===== config.mk =====
export PLATFORM = asap7
export DESIGN_NAME = full_adder_flat
export DESIGN_NICKNAME = d
export VERILOG_FILES = /design/src/rtl/full_adder_if.sv /design/src/rtl/full_adder.sv /design/src/flat_wrapper.sv
export SDC_FILE = /design/constraint.sdc
export NUM_CORES = 1
export LEC_CHECK = 0
export ABC_AREA = 1
export BUFFER_PORTS_ARGS = -buffer_cell BUFx2_ASAP7_75t_R
export CAP_MARGIN = 20
export CORE_AREA = 1 1 5.1 5.3
export CORNER = WC
export DETAILED_ROUTE_END_ITERATION = 10
export DIE_AREA = 0 0 6.1 6.3
export GPL_TIMING_DRIVEN = 0
export PLACE_DENSITY = 0.5
export SKIP_LAST_GASP = 1
export SLEW_MARGIN = 20
export SYNTH_ARGS = -nofsm -noshare
export SYNTH_HDL_FRONTEND = slang
export SYNTH_SLANG_ARGS = --single-unit

===== constraint.sdc =====
# times in ps, capacitances in fF
create_clock -name clk_i -period 200 [get_ports clk_i]
set_input_delay 10 -clock clk_i [delete_from_list [all_inputs] [get_ports clk_i]]
set_output_delay 10 -clock clk_i [all_outputs]
set_load 5 [all_outputs]

===== src/rtl/full_adder_if.sv =====
// Operand/result bundle for the ripple-carry adder.
// The slave side is the adder; the master side drives operands and observes results.
interface full_adder_if #(
    parameter int unsigned WIDTH = 1
) ();
    logic [WIDTH-1:0] a_i;
    logic [WIDTH-1:0] b_i;
    logic             cin_i;
    logic             valid_i;
    logic [WIDTH-1:0] sum_o;
    logic             cout_o;
    logic             ovf_o;
    logic [WIDTH-1:0] sum_q_o;
    logic             cout_q_o;
    logic             ovf_q_o;
    logic             valid_o;

    modport master (
        output a_i, b_i, cin_i, valid_i,
        input  sum_o, cout_o, ovf_o, sum_q_o, cout_q_o, ovf_q_o, valid_o
    );

    modport slave (
        input  a_i, b_i, cin_i, valid_i,
        output sum_o, cout_o, ovf_o, sum_q_o, cout_q_o, ovf_q_o, valid_o
    );
endinterface


===== src/rtl/full_adder.sv =====
// Parameterised ripple-carry adder built from 1-bit full-adder cells, with a
// combinational result path and a valid-qualified one-cycle registered copy.
module full_adder #(
    parameter int unsigned WIDTH = 1
) (
    input  logic         clk_i,
    input  logic         rst_ni,
    full_adder_if.slave  bus
);

    logic [WIDTH:0]   carry;
    logic [WIDTH-1:0] sum;
    logic             ovf;

    // carry[i] is the carry into bit i; carry[WIDTH] is the carry-out of the MSB.
    always_comb begin
        carry    = '0;
        sum      = '0;
        carry[0] = bus.cin_i;
        for (int i = 0; i < WIDTH; i++) begin
            sum[i]     = bus.a_i[i] ^ bus.b_i[i] ^ carry[i];
            carry[i+1] = (bus.a_i[i] & bus.b_i[i]) |
                         (bus.a_i[i] & carry[i])   |
                         (bus.b_i[i] & carry[i]);
        end
        ovf = carry[WIDTH] ^ carry[WIDTH-1];
    end

    assign bus.sum_o  = sum;
    assign bus.cout_o = carry[WIDTH];
    assign bus.ovf_o  = ovf;

    logic [WIDTH-1:0] sum_q, sum_d;
    logic             cout_q, cout_d;
    logic             ovf_q, ovf_d;
    logic             valid_q, valid_d;

    // Results hold while valid_i is low; only the valid flag tracks every edge.
    always_comb begin
        sum_d   = sum_q;
        cout_d  = cout_q;
        ovf_d   = ovf_q;
        valid_d = bus.valid_i;
        if (bus.valid_i) begin
            sum_d  = sum;
            cout_d = carry[WIDTH];
            ovf_d  = ovf;
        end
    end

    always_ff @(posedge clk_i or negedge rst_ni) begin
        if (!rst_ni) begin
            sum_q   <= '0;
            cout_q  <= 1'b0;
            ovf_q   <= 1'b0;
            valid_q <= 1'b0;
        end else begin
            sum_q   <= sum_d;
            cout_q  <= cout_d;
            ovf_q   <= ovf_d;
            valid_q <= valid_d;
        end
    end

    assign bus.sum_q_o  = sum_q;
    assign bus.cout_q_o = cout_q;
    assign bus.ovf_q_o  = ovf_q;
    assign bus.valid_o  = valid_q;

endmodule


===== src/flat_wrapper.sv =====
// flat-port wrapper written by rule: the top's interface ports become plain ports
module full_adder_flat 
#(
    parameter int unsigned WIDTH = 1
)
  (clk_i, rst_ni, bus_a_i, bus_b_i, bus_cin_i, bus_valid_i, bus_sum_o, bus_cout_o, bus_ovf_o, bus_sum_q_o, bus_cout_q_o, bus_ovf_q_o, bus_valid_o);
  full_adder_if #(.WIDTH(WIDTH)) bus_i ();
  input  logic clk_i;
  input  logic rst_ni;
  input wire logic [$bits(bus_i.a_i)-1:0] bus_a_i;
  input wire logic [$bits(bus_i.b_i)-1:0] bus_b_i;
  input wire logic [$bits(bus_i.cin_i)-1:0] bus_cin_i;
  input wire logic [$bits(bus_i.valid_i)-1:0] bus_valid_i;
  output wire logic [$bits(bus_i.sum_o)-1:0] bus_sum_o;
  output wire logic [$bits(bus_i.cout_o)-1:0] bus_cout_o;
  output wire logic [$bits(bus_i.ovf_o)-1:0] bus_ovf_o;
  output wire logic [$bits(bus_i.sum_q_o)-1:0] bus_sum_q_o;
  output wire logic [$bits(bus_i.cout_q_o)-1:0] bus_cout_q_o;
  output wire logic [$bits(bus_i.ovf_q_o)-1:0] bus_ovf_q_o;
  output wire logic [$bits(bus_i.valid_o)-1:0] bus_valid_o;
  assign bus_i.a_i = bus_a_i;
  assign bus_i.b_i = bus_b_i;
  assign bus_i.cin_i = bus_cin_i;
  assign bus_i.valid_i = bus_valid_i;
  assign bus_sum_o = bus_i.sum_o;
  assign bus_cout_o = bus_i.cout_o;
  assign bus_ovf_o = bus_i.ovf_o;
  assign bus_sum_q_o = bus_i.sum_q_o;
  assign bus_cout_q_o = bus_i.cout_q_o;
  assign bus_ovf_q_o = bus_i.ovf_q_o;
  assign bus_valid_o = bus_i.valid_o;
  full_adder #(.WIDTH(WIDTH)) u_core (.clk_i(clk_i), .rst_ni(rst_ni), .bus(bus_i));
endmodule

===== asap7_excerpts/config.mk =====
# Excerpt of asap7/config.mk
# A value set with ?= is a default, which the design's own settings replace.
export DONT_USE_CELLS          = *x1p*_ASAP7* *xp*_ASAP7*
export DONT_USE_CELLS          += SDF* ICG*
export PLACE_DENSITY ?= 0.60
export MIN_ROUTING_LAYER       ?= M2
export MIN_CLK_ROUTING_LAYER   ?= M4
export MAX_ROUTING_LAYER       ?= M7

===== asap7_excerpts/tech.lef =====
# Excerpt of asap7/lef/asap7_tech_1x_201209.lef
LAYER M2
  TYPE ROUTING ;
  DIRECTION HORIZONTAL ;
  WIDTH 0.018 ;
  PITCH 0.045 0.036 ;
END M2
LAYER M3
  TYPE ROUTING ;
  DIRECTION VERTICAL ;
  PITCH 0.036 ;
  WIDTH 0.018 ;
END M3
LAYER M4
  TYPE ROUTING ;
  DIRECTION HORIZONTAL ;
  PITCH 0.048 ;
  WIDTH 0.024 ;
END M4
LAYER M5
  TYPE ROUTING ;
  DIRECTION VERTICAL ;
  PITCH 0.048 ;
  WIDTH 0.024 ;
END M5
LAYER M6
  TYPE ROUTING ;
  DIRECTION HORIZONTAL ;
  PITCH 0.064 ;
  WIDTH 0.032 ;
END M6
LAYER M7
  TYPE ROUTING ;
  DIRECTION VERTICAL ;
  PITCH 0.064 ;
  WIDTH 0.032 ;
  TYPE ROUTING ;
  DIRECTION VERTICAL ;
END M7
# Excerpt of asap7/lef/asap7sc7p5t_28_R_1x_220121a.lef
SITE asap7sc7p5t
  CLASS CORE ;
  SIZE 0.054 BY 0.270 ;
END asap7sc7p5t

===== asap7_excerpts/setRC.tcl =====
# Excerpt of asap7/setRC.tcl
# kohm/um and fF/um, for estimates until the routed wires are extracted.
set_layer_rc -layer M2 -resistance 4.62311E-02 -capacitance 1.84542E-01
set_layer_rc -layer M3 -resistance 3.63251E-02 -capacitance 1.53955E-01
set_layer_rc -layer M4 -resistance 2.03083E-02 -capacitance 1.89434E-01
set_layer_rc -layer M5 -resistance 1.93005E-02 -capacitance 1.71593E-01
set_layer_rc -layer M6 -resistance 1.18619E-02 -capacitance 1.76146E-01
set_layer_rc -layer M7 -resistance 1.25311E-02 -capacitance 1.47030E-01
set_wire_rc -signal -resistance 3.23151E-02 -capacitance 1.73323E-01
set_wire_rc -clock -resistance 5.13971E-02 -capacitance 1.44549E-01

===== asap7_excerpts/cells.lib =====
/* Excerpt of the cell library that the flow read, with its values unchanged. Cells: for some kinds
   of gate, the type with the most total area after synthesis of the first run. It also covers part
   of the worst setup path after layout of the first run. Delay tables are given for some arcs of
   that path. The other tables are samples, cut to their first index points. Units and nominal
   conditions, the same in each file, are given once. Other cells, attributes and tables are
   omitted. */
/* asap7/lib/NLDM/asap7sc7p5t_INVBUF_RVT_SS_nldm_220122.lib.gz */
library (asap7sc7p5t_INVBUF_RVT_SS_nldm_211120) {
  delay_model : table_lookup;
  capacitive_load_unit (1,ff);
  leakage_power_unit : "1pW";
  time_unit : "1ps";
  voltage_unit : "1V";
  nom_temperature : 100;
  nom_voltage : 0.63;
  operating_conditions (PVT_0P63V_100C) {
    process : 1;
    temperature : 100;
    voltage : 0.63;
  }
  lu_table_template (delay_template_7x7_x1) {
    variable_1 : input_net_transition;
    variable_2 : total_output_net_capacitance;
  }
  power_lut_template (power_template_7x7_x1) {
    variable_1 : input_transition_time;
    variable_2 : total_output_net_capacitance;
  }
  cell (INVx1_ASAP7_75t_R) {
    area : 0.04374;
    leakage_power () {
      value : 707.158;
    }
    pin (Y) {
      direction : output;
      function : "!A";
      max_capacitance : 46.08;
      timing () {
        related_pin : "A";
        timing_sense : negative_unate;
        timing_type : combinational;
        cell_rise (delay_template_7x7_x1) {
          index_1 ("5, 10, 20, 40, 80, 160, 320");
          index_2 ("0.72, 1.44, 2.88, 5.76, 11.52, 23.04, 46.08");
          values ( \
            "9.93603, 14.6233, 23.8787, 42.3144, 79.1168, 152.711, 299.817", \
            "11.7055, 16.4251, 25.6911, 44.1006, 80.8881, 154.471, 301.598", \
            "15.21, 20.0288, 29.3156, 47.7034, 84.4857, 158.116, 305.027", \
            "20.1677, 26.8262, 36.9058, 55.3468, 92.0173, 165.379, 312.396", \
            "26.7299, 36.0015, 49.924, 70.5385, 107.323, 180.453, 327.172", \
            "35.0102, 47.861, 67.3146, 96.2208, 137.845, 211.234, 357.597", \
            "45.5214, 63.2034, 89.6068, 130.32, 188.379, 272.288, 419.513" \
          );
        }
      }
      internal_power () {
        related_pin : "A";
        rise_power (power_template_7x7_x1) {
          index_1 ("5, 10, 20");
          index_2 ("0.72, 1.44, 2.88");
          values ( \
            "0.0958784, 0.0973585, 0.0984107", \
            "0.0931376, 0.0952473, 0.0964876", \
            "0.0899971, 0.0914557, 0.09301" \
          );
        }
      }
    }
    pin (A) {
      direction : input;
      capacitance : 0.578766;
      rise_capacitance : 0.578766;
      fall_capacitance : 0.578112;
    }
  }
}
/* asap7/lib/NLDM/asap7sc7p5t_OA_RVT_SS_nldm_211120.lib.gz */
library (asap7sc7p5t_OA_RVT_SS_nldm_211120) {
  cell (OAI21x1_ASAP7_75t_R) {
    area : 0.11664;
    leakage_power () {
      value : 1909.21;
    }
    pin (Y) {
      direction : output;
      function : "(!A1 * !A2) + (!B)";
      max_capacitance : 46.08;
    }
    pin (A1) {
      direction : input;
      capacitance : 1.02824;
      rise_capacitance : 1.02824;
      fall_capacitance : 1.01848;
    }
    pin (A2) {
      direction : input;
      capacitance : 0.874367;
      rise_capacitance : 0.874367;
      fall_capacitance : 0.872499;
    }
    pin (B) {
      direction : input;
      capacitance : 1.16756;
      rise_capacitance : 1.16664;
      fall_capacitance : 1.16756;
    }
  }
}
/* asap7/lib/NLDM/asap7sc7p5t_SEQ_RVT_SS_nldm_220123.lib */
library (asap7sc7p5t_SEQ_RVT_SS_nldm_220123) {
  lu_table_template (delay_template_7x7) {
    variable_1 : input_net_transition;
    variable_2 : total_output_net_capacitance;
  }
  power_lut_template (passive_power_template_7x1) {
    variable_1 : input_transition_time;
  }
  cell (DFFASRHQNx1_ASAP7_75t_R) {
    area : 0.37908;
    leakage_power () {
      value : 4004.39;
    }
    pin (QN) {
      direction : output;
      function : "IQN";
      max_capacitance : 46.08;
      timing () {
        related_pin : "CLK";
        timing_sense : non_unate;
        timing_type : rising_edge;
        cell_fall (delay_template_7x7) {
          index_1 ("5, 10, 20, 40, 80, 160, 320");
          index_2 ("0.72, 1.44, 2.88, 5.76, 11.52, 23.04, 46.08");
          values ( \
            "80.3453, 89.6984, 103.894, 124.444, 157.11, 215.258, 327.35", \
            "82.1774, 91.5516, 105.75, 126.286, 158.988, 217.08, 329.112", \
            "85.879, 95.2297, 109.433, 129.978, 162.66, 220.817, 332.963", \
            "92.7843, 102.134, 116.347, 136.878, 169.595, 227.733, 339.94", \
            "103.8, 113.186, 127.4, 147.952, 180.674, 238.76, 350.848", \
            "119.48, 128.851, 143.06, 163.615, 196.357, 254.443, 366.515", \
            "141.763, 151.05, 165.217, 185.76, 218.484, 276.574, 388.898" \
          );
        }
      }
    }
    pin (CLK) {
      direction : input;
      capacitance : 0.433982;
      rise_capacitance : 0.433982;
      fall_capacitance : 0.433396;
      internal_power () {
        when : "(!D * !RESETN * !SETN * !QN)";
        rise_power (passive_power_template_7x1) {
          index_1 ("5, 10, 20");
          values ( \
            "0.212268, 0.210696, 0.208206" \
          );
        }
      }
    }
    pin (D) {
      direction : input;
      capacitance : 0.527811;
      rise_capacitance : 0.527811;
      fall_capacitance : 0.521693;
    }
    pin (RESETN) {
      direction : input;
      capacitance : 0.704025;
      rise_capacitance : 0.704025;
      fall_capacitance : 0.701066;
    }
    pin (SETN) {
      direction : input;
      capacitance : 1.02641;
      rise_capacitance : 1.02641;
      fall_capacitance : 1.0259;
    }
    ff (IQN,IQNN) {
      clear : "!SETN";
      clocked_on : "CLK";
      next_state : "!D";
      preset : "!RESETN";
    }
  }
}
/* asap7/lib/NLDM/asap7sc7p5t_SIMPLE_RVT_SS_nldm_211120.lib.gz */
library (asap7sc7p5t_SIMPLE_RVT_SS_nldm_211120) {
  cell (NOR2x1_ASAP7_75t_R) {
    area : 0.08748;
    leakage_power () {
      value : 1352.53;
    }
    pin (Y) {
      direction : output;
      function : "(!A * !B)";
      max_capacitance : 46.08;
    }
    pin (A) {
      direction : input;
      capacitance : 0.940205;
      rise_capacitance : 0.913092;
      fall_capacitance : 0.940205;
    }
    pin (B) {
      direction : input;
      capacitance : 0.955654;
      rise_capacitance : 0.955654;
      fall_capacitance : 0.953931;
    }
  }
}

Word-level counts from Yosys, hierarchy flattened
Index checks and enable logic that the tools add are counted.

storage, ports and cells
  register bits = 4
  input bits = 6
  output and inout port bits = 7

cells by class
  bitwise gates (word level) = 8

operators with widths
  operator           number
  1-bit bitwise AND  3
  1-bit bitwise XOR  3
  1-bit OR           2

Depth between registers and ports, before layout
Gate-level depths: netlist of the first run.

  word-level depth = 4
  depth in mapped cells = 4
  gate-level depth less buffers = 4

Least setup slack after synthesis of the first run
No wires, ideal clock.

  path kind = register -> register
  start = register, netlist name u_core.bus.ovf_q_o
  end = register u_core.ovf_q, in the netlist u_core.bus.ovf_q_o
  arrival time = 164.6 ps
  setup slack = -1.2 ps
  cell stages (with the launch flop) = 4
  period minus slack after synthesis = 201.2 ps
  cell sequence = DFFASRHQNx1 -> INVx2 -> NOR2x1 -> AOI21x1

RTL lines
  what                  RTL line          source
  end signal, assigned  full_adder.sv:60  ovf_q <= ovf_d;
  end, declared         full_adder.sv:35  logic ovf_q, ovf_d;

Worst setup path in the final report of the first run
  start = register u_core.sum_q, in the netlist u_core.bus.sum_q_o
  end = output port bus_sum_q_o

RTL lines
  what                    RTL line            source
  start, declared         full_adder.sv:33    logic [WIDTH-1:0] sum_q, sum_d;
  start signal, assigned  full_adder.sv:58    sum_q <= sum_d;
  end, declared           flat_wrapper.sv:17  output wire logic [$bits(bus_i.sum_q_o)-1:0] bus_sum_q_o;

No word-level cell between the ends.

Use of the excerpt's cells after synthesis of the first run
instances and area
  library cell                  number  area of all instances (µm²)
  DFFASRHQNx1                   4       1.516
  INVx1                         9       0.394
  NOR2x1                        3       0.262
  OAI21x1                       2       0.233
  types not in the excerpt (7)  8       0.831
  all cells                     26      3.237

Cell delays on the worst setup path of the routed design of the first run
With extracted wires. A load is pins plus wire; the timer also models wire resistance, so a delay can differ from the table's value at that load.

start of the path
  path kind = register -> output
  launch clock arrival = 49.1 ps

arc by arc
  library cell  pins       edge in and out  input wire delay (ps)  input slew (ps)  fanout  output load (fF)  cell delay (ps)
  DFFASRHQNx1   CLK -> QN  rise -> fall     0.0                    14.2             2       1.32              91.5
  INVx1         A -> Y     fall -> rise     0.2                    42.8             1       0.64              19.9
  BUFx3         A -> Y     rise -> rise     0.1                    22.5             1       5.14              36.7

end of the path
  arrival time = 197.9 ps
  required time = 190.0 ps
  setup slack = -7.9 ps

==> results.py, run 1 <==
metrics = {
    "outcome": {
        "run_status": "finished, violations left",
        "violations": "negative setup slack",
    },
    "finish": {
        "mostFrequentLayoutCells": "18 x BUFx2, 9 x INVx1, 4 x DFFASRHQNx1, 4 x TIEHIx1",
        "drive_gt1_frac": 0.471,
        "diodes": 0,
        "area_delta_synth_final_pct": 84.2,
        "regArea_um2": 1.52,
        "mostFrequentLayoutCell": "BUFx2",
        "nFillCells": 102,
        "layout.nets": 60,
        "final_util": 0.364,
        "fin_area_um2": 5.96,
        "finalNonFillerCells": 81,
        "multi_input_area_um2": 1.08,
    },
    "power_and_ir_drop": {
        "switchingPower_w": 0.0000217,
        "pwr-share-clk": 0.301,
        "power.share.switching": 0.352,
        "p_per_area_mw_per_mm2": 10300,
        "p_int_w": 0.0000398,
        "p_leak_nw": 49.7,
        "p_seq_frac": 0.301,
        "pwr-share-comb": 0.398,
        "irDropWorstVdd_mv": 2.13,
    },
    "sta": {
        "period_minus_slack_ps": 208,
        "setup_viol": 4,
        "fin_skew_ps": 0,
        "tightest_slew_ps": 54.1,
        "report.final.slew_viol_count": 0,
        "fin_crit_sh": 1.04,
        "fmax_mhz": 4810,
        "hold_viol": 0,
        "finalWorstSetupSlack_ps": -7.89,
        "rsz0062_at_grt": "true",
        "maxSlewHeadroom": 0.831,
    },
    "global_route": {
        "grt_pass1_wl_um": 103,
        "gr-total-overflow": 0,
        "grt_start_max_net_pins": 7,
        "grt_usage": 0.0225,
        "first_global_vias": 286,
    },
    "critical_path": {
        "required_ps": 190,
        "critPathBufInv": 2,
        "cp-start-kind": "flip-flop",
        "path_cells": "INVx1 > BUFx3",
        "worstSetupPathType": "flip-flop to primary output",
        "critPathTopFamily": "flip-flops",
        "critical_path.max_fanout": 2,
        "cp_data_arrival_time_ps": 198,
        "crit_slowest_cell": "DFFASRHQNx1",
        "critical_path.max_stage_delay_ps": 91,
        "critPathCaptureType": "primary output",
    },
    "yosys": {
        "yosys_warnings": 1,
        "syn_area_um2": 3.24,
        "ys_seq_area_frac": 0.468,
        "synthSimpleGateAreaFrac": 0.108,
        "syn_inst": 26,
        "synthAdderAreaFrac": 0.0631,
        "synth_compound_area_frac": 0.162,
        "avgSynthCellArea_um2": 0.125,
        "synth_xor_area_frac": 0,
        "synth_comb_area_leader": "buffers and inverters",
        "ys_ff_latch": 4,
        "synthDistinctLibCells": 11,
    },
    "drt": {
        "m4_length_um": 11,
        "wl_per_cell_um": 0.728,
        "wl_m2_um": 19,
        "ant_nets": 0,
        "firstDrtPassIters": 2,
        "vias_per_cell": 3.31,
        "wl_m3_um": 23,
        "vias": 268,
        "drc_errors": 0,
        "drtIter0Drc": 4,
        "wl_um": 59,
    },
    "floorplan": {
        "rows": 15,
        "coreArea_um2": 16.4,
        "top_level_ports": 13,
        "die_w_um": 6.10,
        "initial_core_util": 0.197,
        "die_area_um2": 38.4,
        "die_h_um": 6.30,
    },
    "clock_tree": {
        "clk_pin_slew_ps": 14,
        "cts_buffer_depth": 2,
        "clock_latency_ps": 49,
        "numCtsBuffers": 3,
        "tritoncts": "built",
        "htree_levels": 1,
        "cts-root-buf": "BUFx2",
        "cts_sinks": 4,
    },
    "placement": {
        "placedCellCount": 71,
        "port-buffer-count": 12,
        "dpl.hpwl_um": 52.2,
        "gp_congestion": 0.464,
        "place_area_um2": 5.12,
    },
    "job": {
        "maxCapViolCount": 0,
    },
    "worst_hold_path": {
        "hp-class": "input port to flip-flop",
    },
}
==> what timing repair did <==
| action | CTS | global route |
|---|---|---|
| setup endpoints to repair | 4 | 5 |
| hold endpoints to repair | 5 | 0 |
| setup buffers | 2 | 0 |
| resized for setup | 6 | 0 |
| hold buffers | 5 | 0 |
==> logic make-up after synthesis <==
group           Yosys count
buf+inv                  11
compound gates            5
flops                     4
simple gates              4
fa+ha+maj                 1
other cells               1
==> flip-flops by register name, summed over array words and instances, names as in the netlist <==
signal and count:
u_core.bus.cout_q_o 1, u_core.bus.valid_o 1, u_core.bus.sum_q_o 1, u_core.bus.ovf_q_o 1
==> power by group through the flow <==
stage / registers [W] / clock network (W) / logic [W]
3_3_place_gp: 0.0000190 / 0 / 0.0000206
6_report: 0.0000185 / 0.0000185 / 0.0000245
3_5_place_dp: 0.0000190 / 0 / 0.0000206
4_1_cts: 0.0000185 / 0.0000189 / 0.0000248
5_1_grt: 0.0000186 / 0.0000199 / 0.0000257
2_1_floorplan: 0.0000188 / 0 / 0.0000137
==> metrics by stage <==
stage | worst slack, ps | hold slack, ps | power, W | setup TNS [ps]
6_report | -7.89 | 15.9 | 0.0000615 | -15.1
5_1_grt | -18.0 | 19.5 | 0.0000642 | -46.0
4_1_cts | -11.0 | 16.3 | 0.0000623 | -23.3
3_5_place_dp | 6.92 | 6.35 | 0.0000396 | 0
3_3_place_gp | 5.86 | 6.20 | 0.0000395 | 0
2_1_floorplan | -1.23 | -18.2 | 0.0000325 | -1.23
==> worst min-delay path, cell delays in order <==
cell and delay, ps:
BUFx2 28, OAI21x1 14, NAND2x1 19, AOI21x1 15
==> area by class of cell <==
type	instances	share of cell area
multi-input combinational	10	0.181
inverter	10	0.0758
clock buffer	3	0.0367
tie	4	0.0293
sequential	4	0.254
buffer	1	0.0244
tap	30	0.147
timing repair buffer	19	0.252
==> Yosys cell counts, drive strengths merged <==
master	number	area, µm²
NOR2	3	0.262
FA	1	0.204
AO21	2	0.175
NAND2	1	0.0875
AOI21	1	0.117
INV	10	0.452
DFFASRHQN	4	1.52
TIEHI	1	0.0437
BUF	1	0.146
OAI21	2	0.233
==> routing by layer <==
layer,vias up,part of all wire,track usage
M7,-,0,0
M6,0,0,0
M5,0,0.068,0.0250
M4,7,0.19,0.0195
M3,20,0.39,0.0334
M2,126,0.32,0.0370
M1,115,-,-
==> path summary, 6_finish.rpt <==
path                                     from            endpoint  slack, ps  cells after the start
min reg2reg                u_core.bus.ovf_q_o  u_core.bus.ovf_q_o        101                      3
max                        u_core.bus.sum_q_o         bus_sum_q_o         -8                      2
max in group asynchronous              rst_ni  u_core.bus.ovf_q_o        163                      4
max reg2reg                u_core.bus.sum_q_o  u_core.bus.sum_q_o       -0.1                      3
min                                   bus_b_i  u_core.bus.ovf_q_o         16                      4
min in group asynchronous              rst_ni  u_core.bus.valid_o         21                      4
No activity file was read; power rests on OpenSTA's default activity.
==> run 2: changes to the inputs <==
--- a/config.mk
+++ b/config.mk
@@ -5,7 +5,6 @@
 export SDC_FILE = /design/constraint.sdc
 export NUM_CORES = 1
 export LEC_CHECK = 0
-export ABC_AREA = 1
 export BUFFER_PORTS_ARGS = -buffer_cell BUFx2_ASAP7_75t_R
 export CAP_MARGIN = 20
 export CORE_AREA = 1 1 5.1 5.3
@@ -13,7 +12,7 @@
 export DETAILED_ROUTE_END_ITERATION = 10
 export DIE_AREA = 0 0 6.1 6.3
 export GPL_TIMING_DRIVEN = 0
-export PLACE_DENSITY = 0.5
+export PLACE_DENSITY = 0.51
 export SKIP_LAST_GASP = 1
 export SLEW_MARGIN = 20
 export SYNTH_ARGS = -nofsm -noshare
==> run 2 against run 1 <==
Global-route usage up 0.31 points. Critical path type unchanged. Utilization increased by 2.8 points. Largest power group unchanged. First-iteration DRC count down 100%. Largest cell class unchanged. Critical path depth unchanged. Sequential share of layout area is 1.8 points lower. Sequential power barely moved. Combinational power grew 11%. The run still ends with negative setup slack unresolved. Non-clock buffer count rose by 2. Die area unchanged. Synthesized area up 3.6%. Highest routed layer unchanged. Routed wire length increased by 10%. Power grew 4.8%.
==> results.py, run 2 <==
metrics = {
    "yosys": {
        "ys_ff_latch": 4,
        "synthTopCellsByArea": "DFFASRHQNx1 45%, INVx1 12%, NAND2x1 7.8%",
        "syn_inst": 27,
        "ys_top_cells_by_count": "9 x INVx1, 4 x DFFASRHQNx1, 3 x NAND2x1",
        "syn_area_um2": 3.35,
        "yosysTopAreaCellShare": 0.452,
        "avgSynthCellArea_um2": 0.124,
        "synthFlopType": "DFFASRHQNx1",
        "async_flop_share": 1.00,
        "ys_seq_area_frac": 0.452,
        "yosysMostFrequentCell": "INVx1",
        "yosys_warnings": 1,
        "synthDistinctLibCells": 12,
        "synth_top_cell_by_area": "DFFASRHQNx1",
    },
    "sta": {
        "fin_skew_ps": 0,
        "finalWorstSetupSlack_ps": -4.45,
        "hold_viol": 0,
        "tightest_slew_ps": 78.5,
        "maxSlewHeadroom": 0.755,
        "report.final.slew_viol_count": 0,
        "fin_crit_sh": 1.02,
        "period_minus_slack_ps": 204,
        "fmax_mhz": 4890,
        "rsz0062_at_grt": "true",
        "tns_ps": -7.58,
        "setup_viol": 3,
    },
    "clock_tree": {
        "clock_latency_ps": 50,
        "numCtsBuffers": 3,
        "tritoncts": "built",
        "cts_buffer_depth": 2,
        "cts_sinks": 4,
        "cts-root-buf": "BUFx2",
        "htree_levels": 1,
        "clk_pin_slew_ps": 14,
    },
    "power_and_ir_drop": {
        "p_leak_nw": 61.3,
        "irDropWorstVdd_mv": 1.77,
        "p_per_area_mw_per_mm2": 10000,
    },
    "finish": {
        "diodes": 0,
        "area_delta_synth_final_pct": 91.3,
        "layout.nets": 63,
        "fin_area_um2": 6.42,
        "nFillCells": 91,
        "mostFrequentLayoutCells": "15 x BUFx2, 7 x INVx1, 6 x BUFx3, 4 x DFFASRHQNx1, 4 x TIEHIx1",
        "mostFrequentLayoutCell": "BUFx2",
        "drive_gt1_frac": 0.574,
    },
    "critical_path": {
        "r2r_cells": 3,
        "worstSetupPathType": "flip-flop to primary output",
        "cp-start-kind": "flip-flop",
        "critPathCaptureType": "primary output",
        "r2r_slack_ps": 2,
        "endpoint": "bus_ovf_q_o",
        "cp_data_arrival_time_ps": 194,
        "r2r_end": "u_core.bus.ovf_q_o",
        "r2r_start": "u_core.bus.ovf_q_o",
        "startpoint": "u_core.bus.ovf_q_o",
        "critical_path.max_fanout": 2,
        "required_ps": 190,
    },
    "drt": {
        "wl_m2_um": 22,
        "vias": 302,
        "vias_per_cell": 3.60,
        "m4_length_um": 12,
        "wl_um": 65,
        "firstDrtPassIters": 1,
        "drtIter0Drc": 0,
        "ant_nets": 0,
        "drc_errors": 0,
        "wl_m3_um": 26,
        "wl_per_cell_um": 0.774,
    },
    "global_route": {
        "first_global_vias": 323,
        "grt_pass1_wl_um": 116,
        "gr-total-overflow": 0,
        "grt_usage": 0.0256,
        "grt_start_max_net_pins": 8,
    },
    "floorplan": {
        "top_level_ports": 13,
        "die_w_um": 6.10,
        "coreArea_um2": 16.4,
        "rows": 15,
        "initial_core_util": 0.204,
        "die_area_um2": 38.4,
        "die_h_um": 6.30,
    },
    "worst_hold_path": {
        "hp-class": "input port to async pin",
    },
    "placement": {
        "post-place-ws_ps": -44.5,
        "place_area_um2": 5.26,
        "gp_congestion": 0.458,
        "port-buffer-count": 12,
        "dpl.hpwl_um": 50.1,
    },
    "outcome": {
        "violations": "negative setup slack",
        "run_status": "finished, violations left",
    },
    "job": {
        "maxCapViolCount": 0,
    },
}
==> run 2: cell types whose count changed after synthesis, sizes merged <==
cell	before	now
NAND2	1	3
OA21	0	2
OR3	0	3
AND4	0	2
OAI21	2	0
AO21	2	0
INV	10	9
AOI21	1	0
NOR2	3	1
==> run 2: stage by stage <==
step / power [W] / util / hold slack [ps] / cells
after global placement: 0.0000396 / 0.321 / 6.27 / 72
after floorplan: 0.0000327 / - / -18.2 / 30
final: 0.0000644 / 0.391 / 21.2 / 84
after global routing: 0.0000664 / 0.391 / 20.7 / 84
after CTS: 0.0000646 / 0.387 / 19.8 / 84
after detailed placement: 0.0000396 / 0.321 / 6.03 / 72
==> run 2: how the worst min path moves through the flow <==
stage	to	slack (ps)	depth (start not counted)	from
2_1_floorplan	u_core.bus.cout_q_o	-18	0	rst_ni
6_report	u_core.bus.cout_q_o	21	4	rst_ni
4_1_cts	u_core.bus.valid_o	20	4	rst_ni
5_1_grt	u_core.bus.valid_o	21	3	bus_valid_i
3_3_place_gp	u_core.bus.cout_q_o	6	1	rst_ni
3_5_place_dp	u_core.bus.sum_q_o	6	1	rst_ni
==> run 2: cell type report <==
class	count	area (µm²)	area share
tap	30	0.875	0.136
sequential	4	1.52	0.236
tie	4	0.175	0.0273
inverter	9	0.423	0.0659
clock buffer	3	0.219	0.0341
timing repair buffer	21	1.81	0.282
buffer	1	0.146	0.0227
multi-input combinational	12	1.25	0.195
==> run 2: power breakdown <==
group	switching (W)	internal [W]
clock network	0.00000705	0.0000117
registers	0.000000859	0.0000175
logic	0.0000139	0.0000133
==> run 2: kinds of logic after synthesis <==
| logic type | synth area share |
|---|---|
| buffers and inverters | 0.161 |
| and+or+nand+nor | 0.252 |
| DFF | 0.452 |
| AOI/OAI and AO/OA | 0.0609 |
| adders and majority gates | 0.0609 |
| other | 0.0130 |
==> run 2: routing by layer <==
layer / vias to the layer above / GRT usage / part of all wire
M2: 148 / 0.0423 / 0.34
M1: 128 / - / -
M7: - / 0 / 0
M4: 8 / 0.0264 / 0.18
M3: 18 / 0.0382 / 0.40
M6: 0 / 0 / 0
M5: 0 / 0.0239 / 0.077
==> run 2: critical path, stage by stage, from the launching register on <==
cell and delay, ps:
DFFASRHQNx1 89, INVx1 19, BUFx3 36
==> run 2: what timing repair did <==
| action | CTS | global route |
|---|---|---|
| hold endpoints to repair | 5 | 0 |
| endpoints found under the setup margin | 5 | 7 |
| pin swaps | 1 | 1 |
| setup buffers | 4 | 0 |
| resized for setup | 9 | 4 |
| hold buffers | 5 | 0 |
==> run 3: changes to the inputs <==
==> constraint.sdc (replaced) <==
# times in ps, capacitances in fF
create_clock -name clk_i -period 260 [get_ports clk_i]
set_input_delay 13 -clock clk_i [delete_from_list [all_inputs] [get_ports clk_i]]
set_output_delay 13 -clock clk_i [all_outputs]
set_load 5 [all_outputs]
==> run 3 against run 2 <==
Non-clock buffer count down 5. Combinational power is 39% lower. First-iteration DRC count unchanged. Critical path depth is 2 higher. Highest routed layer unchanged. Die area is the same. Clock skew did not move. Worst hold slack worse by 19 ps. Critical endpoint is now bus_sum_o. The run now ends clean. Sequential power down 24%.
==> results.py, run 3 (synthesis gave the netlist of run 2 again) <==
metrics = {
    "global_route": {
        "first_global_vias": 304,
        "grt_pass1_wl_um": 110,
        "grt_start_max_net_pins": 8,
        "grt_usage": 0.0248,
        "gr-total-overflow": 0,
    },
    "drt": {
        "vias_per_cell": 3.53,
        "ant_nets": 0,
        "drc_errors": 0,
        "m4_length_um": 14,
        "wl_um": 63,
        "wl_m2_um": 21,
        "vias": 279,
        "top_layer": "M5",
        "wl_per_cell_um": 0.797,
        "drtIter0Drc": 0,
        "firstDrtPassIters": 1,
        "wl_m3_um": 23,
    },
    "clock_tree": {
        "clk_pin_slew_ps": 14,
        "cts-root-buf": "BUFx2",
        "htree_levels": 1,
        "numCtsBuffers": 3,
        "cts_sinks": 4,
        "tritoncts": "built",
        "clock_latency_ps": 49,
        "cts_buffer_depth": 2,
    },
    "placement": {
        "placedCellCount": 72,
        "place_area_um2": 5.23,
        "dpl.hpwl_um": 52.9,
        "gp_congestion": 0.457,
        "port-buffer-count": 12,
    },
    "critical_path": {
        "cp_common_cell": "BUFx2",
        "path_cells": "BUFx2 > FAx1 > INVx1 > BUFx2",
        "required_ps": 247,
        "critical_path.max_fanout": 4,
        "worstSetupPathType": "input port to primary output",
        "crit_slowest_cell": "FAx1",
        "critPathCaptureType": "primary output",
        "r2r_end": "u_core.bus.ovf_q_o",
        "critical_path.max_stage_delay_ps": 93,
        "r2r_slack_ps": 83,
        "cp-start-kind": "input port",
        "r2r_cells": 2,
        "critPathTopFamily": "buffers and inverters",
        "cp_data_arrival_time_ps": 211,
        "r2r_start": "u_core.bus.ovf_q_o",
        "critPathBufInv": 3,
    },
    "finish": {
        "final_util": 0.350,
        "mostFrequentLayoutCells": "19 x BUFx2, 9 x INVx1, 4 x DFFASRHQNx1, 4 x TIEHIx1, 3 x NAND2x1",
        "layout.nets": 58,
        "finalNonFillerCells": 79,
        "diodes": 0,
        "drive_gt1_frac": 0.490,
        "nFillCells": 99,
        "mostFrequentLayoutCell": "BUFx2",
        "fin_area_um2": 5.74,
        "area_delta_synth_final_pct": 71.3,
    },
    "floorplan": {
        "die_h_um": 6.30,
        "initial_core_util": 0.204,
        "die_area_um2": 38.4,
        "die_w_um": 6.10,
        "top_level_ports": 13,
        "coreArea_um2": 16.4,
        "rows": 15,
    },
    "sta": {
        "tightest_slew_ps": 98.5,
        "maxSlewHeadroom": 0.692,
        "rsz0062_at_grt": "false",
        "hold-worst-slack_ps": 2.12,
        "setup_viol": 0,
        "hold_viol": 0,
        "report.final.slew_viol_count": 0,
        "fin_skew_ps": 0,
        "fmax_mhz": 4460,
        "fin_crit_sh": 0.862,
        "tns_ps": 0,
        "period_minus_slack_ps": 224,
    },
    "power_and_ir_drop": {
        "p_int_w": 0.0000292,
        "switchingPower_w": 0.0000156,
        "power.share.switching": 0.348,
        "p_seq_frac": 0.313,
        "irDropWorstVdd_mv": 1.39,
        "pwr-share-clk": 0.315,
        "p_leak_nw": 48.2,
        "pwr-share-comb": 0.373,
        "p_per_area_mw_per_mm2": 7800,
    },
    "worst_hold_path": {
        "hp-class": "input port to async pin",
    },
    "job": {
        "maxCapViolCount": 0,
    },
    "outcome": {
        "run_status": "completed",
    },
}
run 3: worst max path at each step:
stage	end	depth (start not counted)	startpoint	slack, ps
3_5_place_dp	u_core.bus.sum_q_o	4	bus_b_i	14
5_1_grt	bus_sum_o	4	bus_b_i	23
3_3_place_gp	u_core.bus.sum_q_o	4	bus_b_i	15
4_1_cts	bus_sum_o	4	bus_b_i	35
6_report	bus_sum_o	4	bus_b_i	36
2_1_floorplan	u_core.bus.sum_q_o	2	u_core.bus.sum_q_o	49
run 3: cell type report:
type                            instances  area [µm²]  share of cell area
Buffer                                  1       0.146              0.0254
Clock buffer                            3       0.219              0.0381
Inverter                                9       0.394              0.0685
Multi-Input combinational cell         12        1.25               0.218
Sequential cell                         4        1.52               0.264
Tap cell                               30       0.875               0.152
Tie cell                                4       0.175              0.0305
Timing Repair Buffer                   16        1.17               0.203
run 3: repair_timing:
item / in CTS / in global routing
hold buffers: 4 / 0
gates resized for setup: 0 / 0
hold endpoints to repair: 5 / 0
setup buffers: 0 / 0
run 3: worst register-to-register path, delay by kind of cell, from the launching register on:
| kind | cells | stage delay, ps |
|---|---|---|
| and+or+nand+nor | 2 | 79 |
| DFF | 1 | 90 |
run 3: through the flow:
step,setup slack (ps),total power (W)
after floorplan,48.7,0.0000249
after detailed placement,14.1,0.0000302
after global routing,23.3,0.0000469
final,36.0,0.0000448
after global placement,14.9,0.0000302
after CTS,35.0,0.0000452
run 3: routing by layer:
metal  track usage  vias to the layer above
M7               0                        -
M6               0                        0
M2          0.0370                      139
M4          0.0321                        7
M3          0.0358                       16
M1               -                      117
M5          0.0229                        0
run 3: power by group through the flow:
stage               Sequential, W  Combinational, W  Clock (W)
finish                  0.0000140         0.0000167  0.0000141
detailed placement      0.0000142         0.0000160          0
global route            0.0000141         0.0000176  0.0000153
CTS                     0.0000140         0.0000169  0.0000143
floorplan               0.0000141         0.0000108          0
global placement        0.0000142         0.0000160          0
